$ cat config.mk
export PLATFORM = ihp-sg13g2
export DESIGN_NAME = tge_cpu_pkt_engine_flat
export DESIGN_NICKNAME = d
export VERILOG_FILES = /design/src/rtl/tge_cpu_pkt_engine_if.sv /design/src/rtl/tge_cpu_pkt_engine.sv /design/src/flat_wrapper.sv
export SDC_FILE = /design/constraint.sdc
export NUM_CORES = 1
export LEC_CHECK = 0
export BUFFER_PORTS_ARGS = -buffer_cell sg13g2_buf_4
export CAP_MARGIN = 30
export CORE_ASPECT_RATIO = 1.75
export CORE_UTILIZATION = 45
export DETAILED_ROUTE_END_ITERATION = 8
export PLACE_DENSITY = 0.78
export SYNTH_ARGS = -nofsm -noshare
export SYNTH_HDL_FRONTEND = slang
export SYNTH_SLANG_ARGS = --single-unit
$ cat constraint.sdc
create_clock -name cpu_clk -period 1.6 [get_ports cpu_clk]
set_clock_uncertainty 0.1 [all_clocks]
set_input_delay 0.08 -clock cpu_clk [delete_from_list [all_inputs] [get_ports cpu_clk]]
set_output_delay 0.08 -clock cpu_clk [all_outputs]
set_load 0.005 [all_outputs]
$ cat src/rtl/tge_cpu_pkt_engine_if.sv
// MAC-side CPU-port streams of the 10GbE CPU packet engine.
// A TX word moves on a cycle with mac_tx_valid && mac_tx_ack. Data and end stay stable until then.
// RX has no backpressure: every mac_rx_valid cycle carries one word.
interface tge_cpu_pkt_engine_if;
  logic [63:0] mac_tx_data;
  logic        mac_tx_valid;
  logic        mac_tx_end;
  logic        mac_tx_ack;
  logic [63:0] mac_rx_data;
  logic        mac_rx_valid;
  logic        mac_rx_end;
  logic        mac_rx_bad;

  modport master (
    output mac_tx_data, mac_tx_valid, mac_tx_end,
    input  mac_tx_ack,
    input  mac_rx_data, mac_rx_valid, mac_rx_end, mac_rx_bad
  );

  modport slave (
    input  mac_tx_data, mac_tx_valid, mac_tx_end,
    output mac_tx_ack,
    output mac_rx_data, mac_rx_valid, mac_rx_end, mac_rx_bad
  );
endinterface

$ cat src/rtl/tge_cpu_pkt_engine.sv
// Fabric-side CPU packet engine: drains the CPU TX buffer to the MAC and fills the CPU RX buffer
// from the MAC. The TX path and the RX path are independent.
module tge_cpu_pkt_engine #(
  parameter int BUF_AWIDTH     = 8,
  parameter int DROP_CNT_WIDTH = 16
) (
  input  logic                      cpu_clk,
  input  logic                      cpu_rst_n,
  input  logic [BUF_AWIDTH-1:0]     cpu_tx_size,
  input  logic                      cpu_tx_ready,
  output logic                      cpu_tx_done,
  output logic [BUF_AWIDTH-1:0]     tx_buf_addr,
  input  logic [63:0]               tx_buf_rd_data,
  tge_cpu_pkt_engine_if.master      mac,
  output logic [BUF_AWIDTH-1:0]     rx_buf_addr,
  output logic [63:0]               rx_buf_wr_data,
  output logic                      rx_buf_wr_en,
  output logic [BUF_AWIDTH-1:0]     cpu_rx_size,
  input  logic                      cpu_rx_ack,
  output logic [DROP_CNT_WIDTH-1:0] rx_drop_count,
  output logic                      tx_busy,
  output logic [2:0]                dbg_tx_state,
  output logic [1:0]                dbg_rx_state
);

  typedef enum logic [2:0] {
    TX_IDLE  = 3'd0,
    TX_FETCH = 3'd1,
    TX_SEND  = 3'd2,
    TX_DONE  = 3'd3,
    TX_WAIT  = 3'd4
  } tx_state_e;

  typedef enum logic [1:0] {
    RX_IDLE    = 2'd0,
    RX_FILL    = 2'd1,
    RX_DISCARD = 2'd2,
    RX_FULL    = 2'd3
  } rx_state_e;

  // ---------------------------------------------------------------- TX path
  tx_state_e             tx_state_q;
  logic [BUF_AWIDTH-1:0] tx_size_q;
  logic [BUF_AWIDTH-1:0] tx_idx_q;
  logic [BUF_AWIDTH-1:0] tx_last;
  logic [63:0]           tx_data_q;
  logic                  tx_valid_q;
  logic                  tx_end_q;
  logic                  tx_done_q;

  assign tx_last = tx_size_q - 1'b1;

  // The word index doubles as the buffer read address; the read data is captured in TX_FETCH.
  always_ff @(posedge cpu_clk or negedge cpu_rst_n) begin
    if (!cpu_rst_n) begin
      tx_state_q <= TX_IDLE;
      tx_size_q  <= '0;
      tx_idx_q   <= '0;
      tx_data_q  <= '0;
      tx_valid_q <= 1'b0;
      tx_end_q   <= 1'b0;
      tx_done_q  <= 1'b0;
    end else begin
      case (tx_state_q)
        TX_IDLE: begin
          if (cpu_tx_ready) begin
            tx_size_q <= cpu_tx_size;
            tx_idx_q  <= '0;
            if (cpu_tx_size != '0) begin
              tx_state_q <= TX_FETCH;
            end else begin
              tx_state_q <= TX_DONE;
              tx_done_q  <= 1'b1;
            end
          end
        end
        TX_FETCH: begin
          tx_data_q  <= tx_buf_rd_data;
          tx_valid_q <= 1'b1;
          tx_end_q   <= (tx_idx_q == tx_last);
          tx_state_q <= TX_SEND;
        end
        TX_SEND: begin
          if (mac.mac_tx_ack) begin
            tx_valid_q <= 1'b0;
            tx_end_q   <= 1'b0;
            if (tx_end_q) begin
              tx_state_q <= TX_DONE;
              tx_done_q  <= 1'b1;
            end else begin
              tx_idx_q   <= tx_idx_q + 1'b1;
              tx_state_q <= TX_FETCH;
            end
          end
        end
        TX_DONE: begin
          tx_done_q  <= 1'b0;
          tx_state_q <= TX_WAIT;
        end
        TX_WAIT: begin
          // A request that stays high must not start a second packet.
          if (!cpu_tx_ready) begin
            tx_state_q <= TX_IDLE;
          end
        end
        default: tx_state_q <= TX_IDLE;
      endcase
    end
  end

  assign tx_buf_addr      = tx_idx_q;
  assign mac.mac_tx_data  = tx_data_q;
  assign mac.mac_tx_valid = tx_valid_q;
  assign mac.mac_tx_end   = tx_end_q;
  assign cpu_tx_done      = tx_done_q;
  assign tx_busy          = (tx_state_q != TX_IDLE);
  assign dbg_tx_state     = tx_state_q;

  // ---------------------------------------------------------------- RX path
  rx_state_e                 rx_state_q;
  logic [BUF_AWIDTH-1:0]     rx_count_q;
  logic [BUF_AWIDTH-1:0]     rx_size_q;
  logic [DROP_CNT_WIDTH-1:0] rx_drop_q;
  logic                      rx_in_frame_q;
  logic                      rx_wr;
  logic                      rx_at_limit;
  logic                      rx_open_next;

  // The buffer holds at most 2^BUF_AWIDTH-1 words, so a word arriving at the all-ones count overflows.
  assign rx_at_limit  = &rx_count_q;
  assign rx_open_next = mac.mac_rx_valid ? !mac.mac_rx_end : rx_in_frame_q;

  always_comb begin
    rx_wr = 1'b0;
    case (rx_state_q)
      RX_IDLE: rx_wr = mac.mac_rx_valid && !cpu_rx_ack;
      RX_FILL: rx_wr = mac.mac_rx_valid && !rx_at_limit;
      default: rx_wr = 1'b0;
    endcase
  end

  always_ff @(posedge cpu_clk or negedge cpu_rst_n) begin
    if (!cpu_rst_n) begin
      rx_state_q    <= RX_IDLE;
      rx_count_q    <= '0;
      rx_size_q     <= '0;
      rx_drop_q     <= '0;
      rx_in_frame_q <= 1'b0;
    end else begin
      case (rx_state_q)
        RX_IDLE: begin
          if (mac.mac_rx_valid) begin
            if (cpu_rx_ack) begin
              rx_drop_q <= rx_drop_q + 1'b1;
              if (!mac.mac_rx_end) begin
                rx_state_q <= RX_DISCARD;
              end
            end else if (mac.mac_rx_end) begin
              if (mac.mac_rx_bad) begin
                rx_drop_q <= rx_drop_q + 1'b1;
              end else begin
                rx_size_q  <= {{(BUF_AWIDTH-1){1'b0}}, 1'b1};
                rx_count_q <= {{(BUF_AWIDTH-1){1'b0}}, 1'b1};
                rx_state_q <= RX_FULL;
              end
            end else begin
              rx_count_q <= {{(BUF_AWIDTH-1){1'b0}}, 1'b1};
              rx_state_q <= RX_FILL;
            end
          end
        end
        RX_FILL: begin
          if (mac.mac_rx_valid) begin
            if (rx_at_limit) begin
              rx_drop_q  <= rx_drop_q + 1'b1;
              rx_count_q <= '0;
              rx_state_q <= mac.mac_rx_end ? RX_IDLE : RX_DISCARD;
            end else if (mac.mac_rx_end) begin
              if (mac.mac_rx_bad) begin
                rx_drop_q  <= rx_drop_q + 1'b1;
                rx_count_q <= '0;
                rx_state_q <= RX_IDLE;
              end else begin
                rx_size_q  <= rx_count_q + 1'b1;
                rx_count_q <= rx_count_q + 1'b1;
                rx_state_q <= RX_FULL;
              end
            end else begin
              rx_count_q <= rx_count_q + 1'b1;
            end
          end
        end
        RX_DISCARD: begin
          if (mac.mac_rx_valid && mac.mac_rx_end) begin
            rx_state_q <= RX_IDLE;
          end
        end
        RX_FULL: begin
          // Each frame arriving while the buffer is held counts once, at its first word.
          if (mac.mac_rx_valid && !rx_in_frame_q) begin
            rx_drop_q <= rx_drop_q + 1'b1;
          end
          if (cpu_rx_ack) begin
            rx_size_q     <= '0;
            rx_count_q    <= '0;
            rx_in_frame_q <= 1'b0;
            rx_state_q    <= rx_open_next ? RX_DISCARD : RX_IDLE;
          end else begin
            rx_in_frame_q <= rx_open_next;
          end
        end
        default: rx_state_q <= RX_IDLE;
      endcase
    end
  end

  assign rx_buf_wr_en   = rx_wr;
  assign rx_buf_addr    = rx_count_q;
  assign rx_buf_wr_data = rx_wr ? mac.mac_rx_data : 64'd0;
  assign cpu_rx_size    = rx_size_q;
  assign rx_drop_count  = rx_drop_q;
  assign dbg_rx_state   = rx_state_q;

endmodule

$ cat src/flat_wrapper.sv
// flat-port wrapper written by rule: the top's interface ports become plain ports
module tge_cpu_pkt_engine_flat 
#(
  parameter int BUF_AWIDTH     = 8,
  parameter int DROP_CNT_WIDTH = 16
)
  (cpu_clk, cpu_rst_n, cpu_tx_size, cpu_tx_ready, cpu_tx_done, tx_buf_addr, tx_buf_rd_data, rx_buf_addr, rx_buf_wr_data, rx_buf_wr_en, cpu_rx_size, cpu_rx_ack, rx_drop_count, tx_busy, dbg_tx_state, dbg_rx_state, mac_mac_tx_data, mac_mac_tx_valid, mac_mac_tx_end, mac_mac_tx_ack, mac_mac_rx_data, mac_mac_rx_valid, mac_mac_rx_end, mac_mac_rx_bad);
  tge_cpu_pkt_engine_if mac_i ();
  input  logic cpu_clk;
  input  logic cpu_rst_n;
  input  logic [BUF_AWIDTH-1:0] cpu_tx_size;
  input  logic cpu_tx_ready;
  output logic cpu_tx_done;
  output logic [BUF_AWIDTH-1:0] tx_buf_addr;
  input  logic [63:0] tx_buf_rd_data;
  output logic [BUF_AWIDTH-1:0] rx_buf_addr;
  output logic [63:0] rx_buf_wr_data;
  output logic rx_buf_wr_en;
  output logic [BUF_AWIDTH-1:0] cpu_rx_size;
  input  logic cpu_rx_ack;
  output logic [DROP_CNT_WIDTH-1:0] rx_drop_count;
  output logic tx_busy;
  output logic [2:0] dbg_tx_state;
  output logic [1:0] dbg_rx_state;
  output wire logic [$bits(mac_i.mac_tx_data)-1:0] mac_mac_tx_data;
  output wire logic [$bits(mac_i.mac_tx_valid)-1:0] mac_mac_tx_valid;
  output wire logic [$bits(mac_i.mac_tx_end)-1:0] mac_mac_tx_end;
  input wire logic [$bits(mac_i.mac_tx_ack)-1:0] mac_mac_tx_ack;
  input wire logic [$bits(mac_i.mac_rx_data)-1:0] mac_mac_rx_data;
  input wire logic [$bits(mac_i.mac_rx_valid)-1:0] mac_mac_rx_valid;
  input wire logic [$bits(mac_i.mac_rx_end)-1:0] mac_mac_rx_end;
  input wire logic [$bits(mac_i.mac_rx_bad)-1:0] mac_mac_rx_bad;
  assign mac_mac_tx_data = mac_i.mac_tx_data;
  assign mac_mac_tx_valid = mac_i.mac_tx_valid;
  assign mac_mac_tx_end = mac_i.mac_tx_end;
  assign mac_i.mac_tx_ack = mac_mac_tx_ack;
  assign mac_i.mac_rx_data = mac_mac_rx_data;
  assign mac_i.mac_rx_valid = mac_mac_rx_valid;
  assign mac_i.mac_rx_end = mac_mac_rx_end;
  assign mac_i.mac_rx_bad = mac_mac_rx_bad;
  tge_cpu_pkt_engine #(.BUF_AWIDTH(BUF_AWIDTH), .DROP_CNT_WIDTH(DROP_CNT_WIDTH)) u_core (.cpu_clk(cpu_clk), .cpu_rst_n(cpu_rst_n), .cpu_tx_size(cpu_tx_size), .cpu_tx_ready(cpu_tx_ready), .cpu_tx_done(cpu_tx_done), .tx_buf_addr(tx_buf_addr), .tx_buf_rd_data(tx_buf_rd_data), .mac(mac_i), .rx_buf_addr(rx_buf_addr), .rx_buf_wr_data(rx_buf_wr_data), .rx_buf_wr_en(rx_buf_wr_en), .cpu_rx_size(cpu_rx_size), .cpu_rx_ack(cpu_rx_ack), .rx_drop_count(rx_drop_count), .tx_busy(tx_busy), .dbg_tx_state(dbg_tx_state), .dbg_rx_state(dbg_rx_state));
endmodule
==> flow_metrics.env <==
export IMPL_status="finished with violations"
export IMPL_violations="fanout limit"
export IMPL_cp_max_fo=4
export IMPL_final_cells=1071
export IMPL_min_period_over_period_pct=98.2
export IMPL_start_util_pct=46.4
export IMPL_nets=1210
export IMPL_overflow=0
export IMPL_synth_xor_area_share_pct=3.88
export IMPL_drc_errors=0
export IMPL_drt_initial_drc_count=336
export IMPL_worst_pin_slew_ns=0.333
export IMPL_grt_setup_unrepaired="yes"
export IMPL_arrival_ns=1.39
export IMPL_firstDrtPassIters=5
export IMPL_dp_hpwl_um=27200
export IMPL_synth_simple_area_share_pct=17.3
export IMPL_area_delta_synth_final_pct=73.2
export IMPL_grt_max_degree=17
export IMPL_cp_start_kind="flip-flop"
export IMPL_synth_most_common_cell="dfrbpq_1"
export IMPL_fin_ws_ns=0.0289
export IMPL_portBuffers=321
export IMPL_yosys_area_top_type_share_pct=54.7
export IMPL_clk_pin_slew_worst_paths_ns=0.02
export IMPL_finalHoldViolCount=0
export IMPL_placedCellCount=917
export IMPL_grt_pass1_vias=6366
export IMPL_syn_area_um2=10800
export IMPL_critPathSlowestCell="dfrbpq_2"
export IMPL_synth_compound_area_share_pct=5.97
export IMPL_fp_dieArea_um2=36600
export IMPL_tap_cells=0
export IMPL_pre_cts_slack_ns=0.0718
export IMPL_synthTopCellsByCount="dfrbpq_1, mux2_1, and2_1"
export IMPL_utilization_pct=80.4
export IMPL_synth_area_per_cell_um2=19.2
export IMPL_yosysSeqAreaShare_pct=54.7
export IMPL_path_cells="nand4_1 > nor3_2 > nor4_2 > buf_2 > buf_2 > buf_2 > and2_1 > buf_4"
export IMPL_final_min_clock_period_ns=1.57
export IMPL_synthTopCellsByArea="dfrbpq_1, mux2_1, and2_1, xnor2_1, o21ai_1"
export IMPL_fanout_violations=1
export IMPL_grt_pass1_wl_um=53400
export IMPL_antenna_found_initial=0
export IMPL_crit_path_frequent_cell="buf_2"
export IMPL_setup_viol=0
export IMPL_routed_wl_um=36900
export IMPL_fmax_ghz=0.636
export IMPL_fp_row_count=53
export IMPL_slew_viol_final=0
export IMPL_end_kind="output port"
export IMPL_ant_nets=0
export IMPL_ys_warn_count=1
export IMPL_h_tree_depth=5
export IMPL_gp_congestion=0.741
export IMPL_yosys_area_top_type="dfrbpq_1"
export IMPL_cts_max_path_buffers=3
export IMPL_ir_drop_uv=12200
export IMPL_die_w_um=152
export IMPL_numCtsBuffers=49
export IMPL_clockRootBuffer="buf_8"
export IMPL_vias=6202
export IMPL_ys_ff_latch=121
export IMPL_num_antenna_cells=0
export IMPL_maxCapViolCount=0
export IMPL_cp_required_ns=1.42
export IMPL_synth_cell_types=32
export IMPL_synth_fp_nets=709
export IMPL_die_height_um=240
export IMPL_core_area_um2=23400
export IMPL_muxShareOfSynthArea_pct=13.2
export IMPL_syn_instance_count=565
export IMPL_powerDensity_nw_per_um2=793
export IMPL_via_per_inst=5.79
export IMPL_cts_tree="built"
export IMPL_post_drt_wl_per_cell_um=34.5
export IMPL_power_leakage_nw=521
export IMPL_clock_latency_ns=0.36
export IMPL_max_slew_margin_pct=86.7
export IMPL_crit_path_max_incr_delay_ns=0.19
export IMPL_ios=322
export IMPL_drive_gt1_share_pct=38.0
export IMPL_synth_comb_area_leader="simple AND/OR/NAND/NOR gates"
export IMPL_min_path_type="input pin to flip-flop"
export IMPL_dominantRegCellSynth="dfrbpq_1"
export IMPL_crit_type="flip-flop to output port"
export IMPL_track_usage_pct=13.4
export IMPL_cts_sinks=121
[routing by layer]
metal / wire length, µm / vias to the layer above / track usage [%]
Metal1: - / 3029 / -
Metal5: 0 / - / 0
Metal4: 1760 / 0 / 1.34
Metal3: 15400 / 196 / 19.0
Metal2: 19700 / 2977 / 35.2
[cells in the final DEF (no fill, tap or decap), drive strengths merged, types with 19 or more instances in the layout]
master	count
inv	30
o21ai	31
dlygate4sd3	80
mux2	79
dfrbpq	121
and2	70
xnor2	22
a21oi	19
nand2	27
buf	459
nor2	29
[area by class of cell]
cell class	count	area [µm²]
inverter	23	125
clock buffer	49	1500
multi-input combinational	381	4400
fill	810	4580
clock inverter	7	38.1
timing repair buffer	490	6770
sequential	121	5940
[where the power goes]
part	internal [W]	switching [W]
Clock	0.00297	0.00126
Sequential	0.00571	0.000596
Combinational	0.00270	0.00167
Total	0.0114	0.00352
[critical path, delay by kind of cell (launching register included)]
family	cells	cell delay, ns
buffers and inverters	4	0.35
DFF	1	0.19
and+or+nand+nor	4	0.49
[worst paths after layout]
path	slack [ns]	from	to	cells after the start
max	0.03	u_core.rx_buf_addr[3]$_DFFE_PN0P_	rx_buf_wr_data[27]	8
min	0.03	mac_mac_rx_valid	u_core.rx_drop_count[6]$_DFFE_PN0P_	5
max reg2reg	0.10	u_core.rx_buf_addr[3]$_DFFE_PN0P_	u_core.rx_drop_count[9]$_DFFE_PN0P_	7
min reg2reg	0.18	u_core.rx_drop_count[15]$_DFFE_PN0P_	u_core.rx_drop_count[15]$_DFFE_PN0P_	1
max in group asynchronous	0.70	cpu_rst_n	u_core.tx_size_q[3]$_DFFE_PN0P_	4
min in group asynchronous	0.29	cpu_rst_n	u_core.mac.mac_tx_data[16]$_DFFE_PN0P_	3
[logic make-up after synthesis]
kind of cell | after synthesis
AND/OR/NAND/NOR | 208
flip-flops | 121
multiplexers | 79
AO/OA/AOI/OAI | 65
buffers and inverters | 63
XOR/XNOR | 29
[stage by stage]
stage / area [µm²] / total power, W / setup TNS, ns / hold WS [ns]
6_report: 18800 / 0.0149 / 0 / 0.0280
5_1_grt: 18800 / 0.0155 / -1.83 / 0.0586
4_1_cts: 18600 / 0.0147 / -0.104 / 0.0156
3_5_place_dp: 15600 / 0.0103 / 0 / 0.149
3_3_place_gp: 15600 / 0.0102 / 0 / 0.150
2_1_floorplan: 10800 / 0.00799 / 0 / 0.0756
[registers in the layout (all words and copies together) (netlist names), 2 cells and up]
register,flops
u_core.rx_buf_addr,8
u_core.cpu_rx_size,8
u_core.rx_drop_count,16
u_core.mac.mac_tx_data,64
u_core.tx_size_q,8
u_core.dbg_rx_state,2
u_core.tx_buf_addr,8
u_core.dbg_tx_state,3
[timing repair]
| action | in CTS | in global routing |
|---|---|---|
| setup buffers | 5 | 13 |
| setup endpoints to repair | 62 | 60 |
| pin swaps | 4 | 21 |
| gates resized for setup | 16 | 18 |
| hold buffers | 80 | 0 |
| endpoints found under the hold margin | 93 | 0 |
Power figures use the tool's default switching activity.
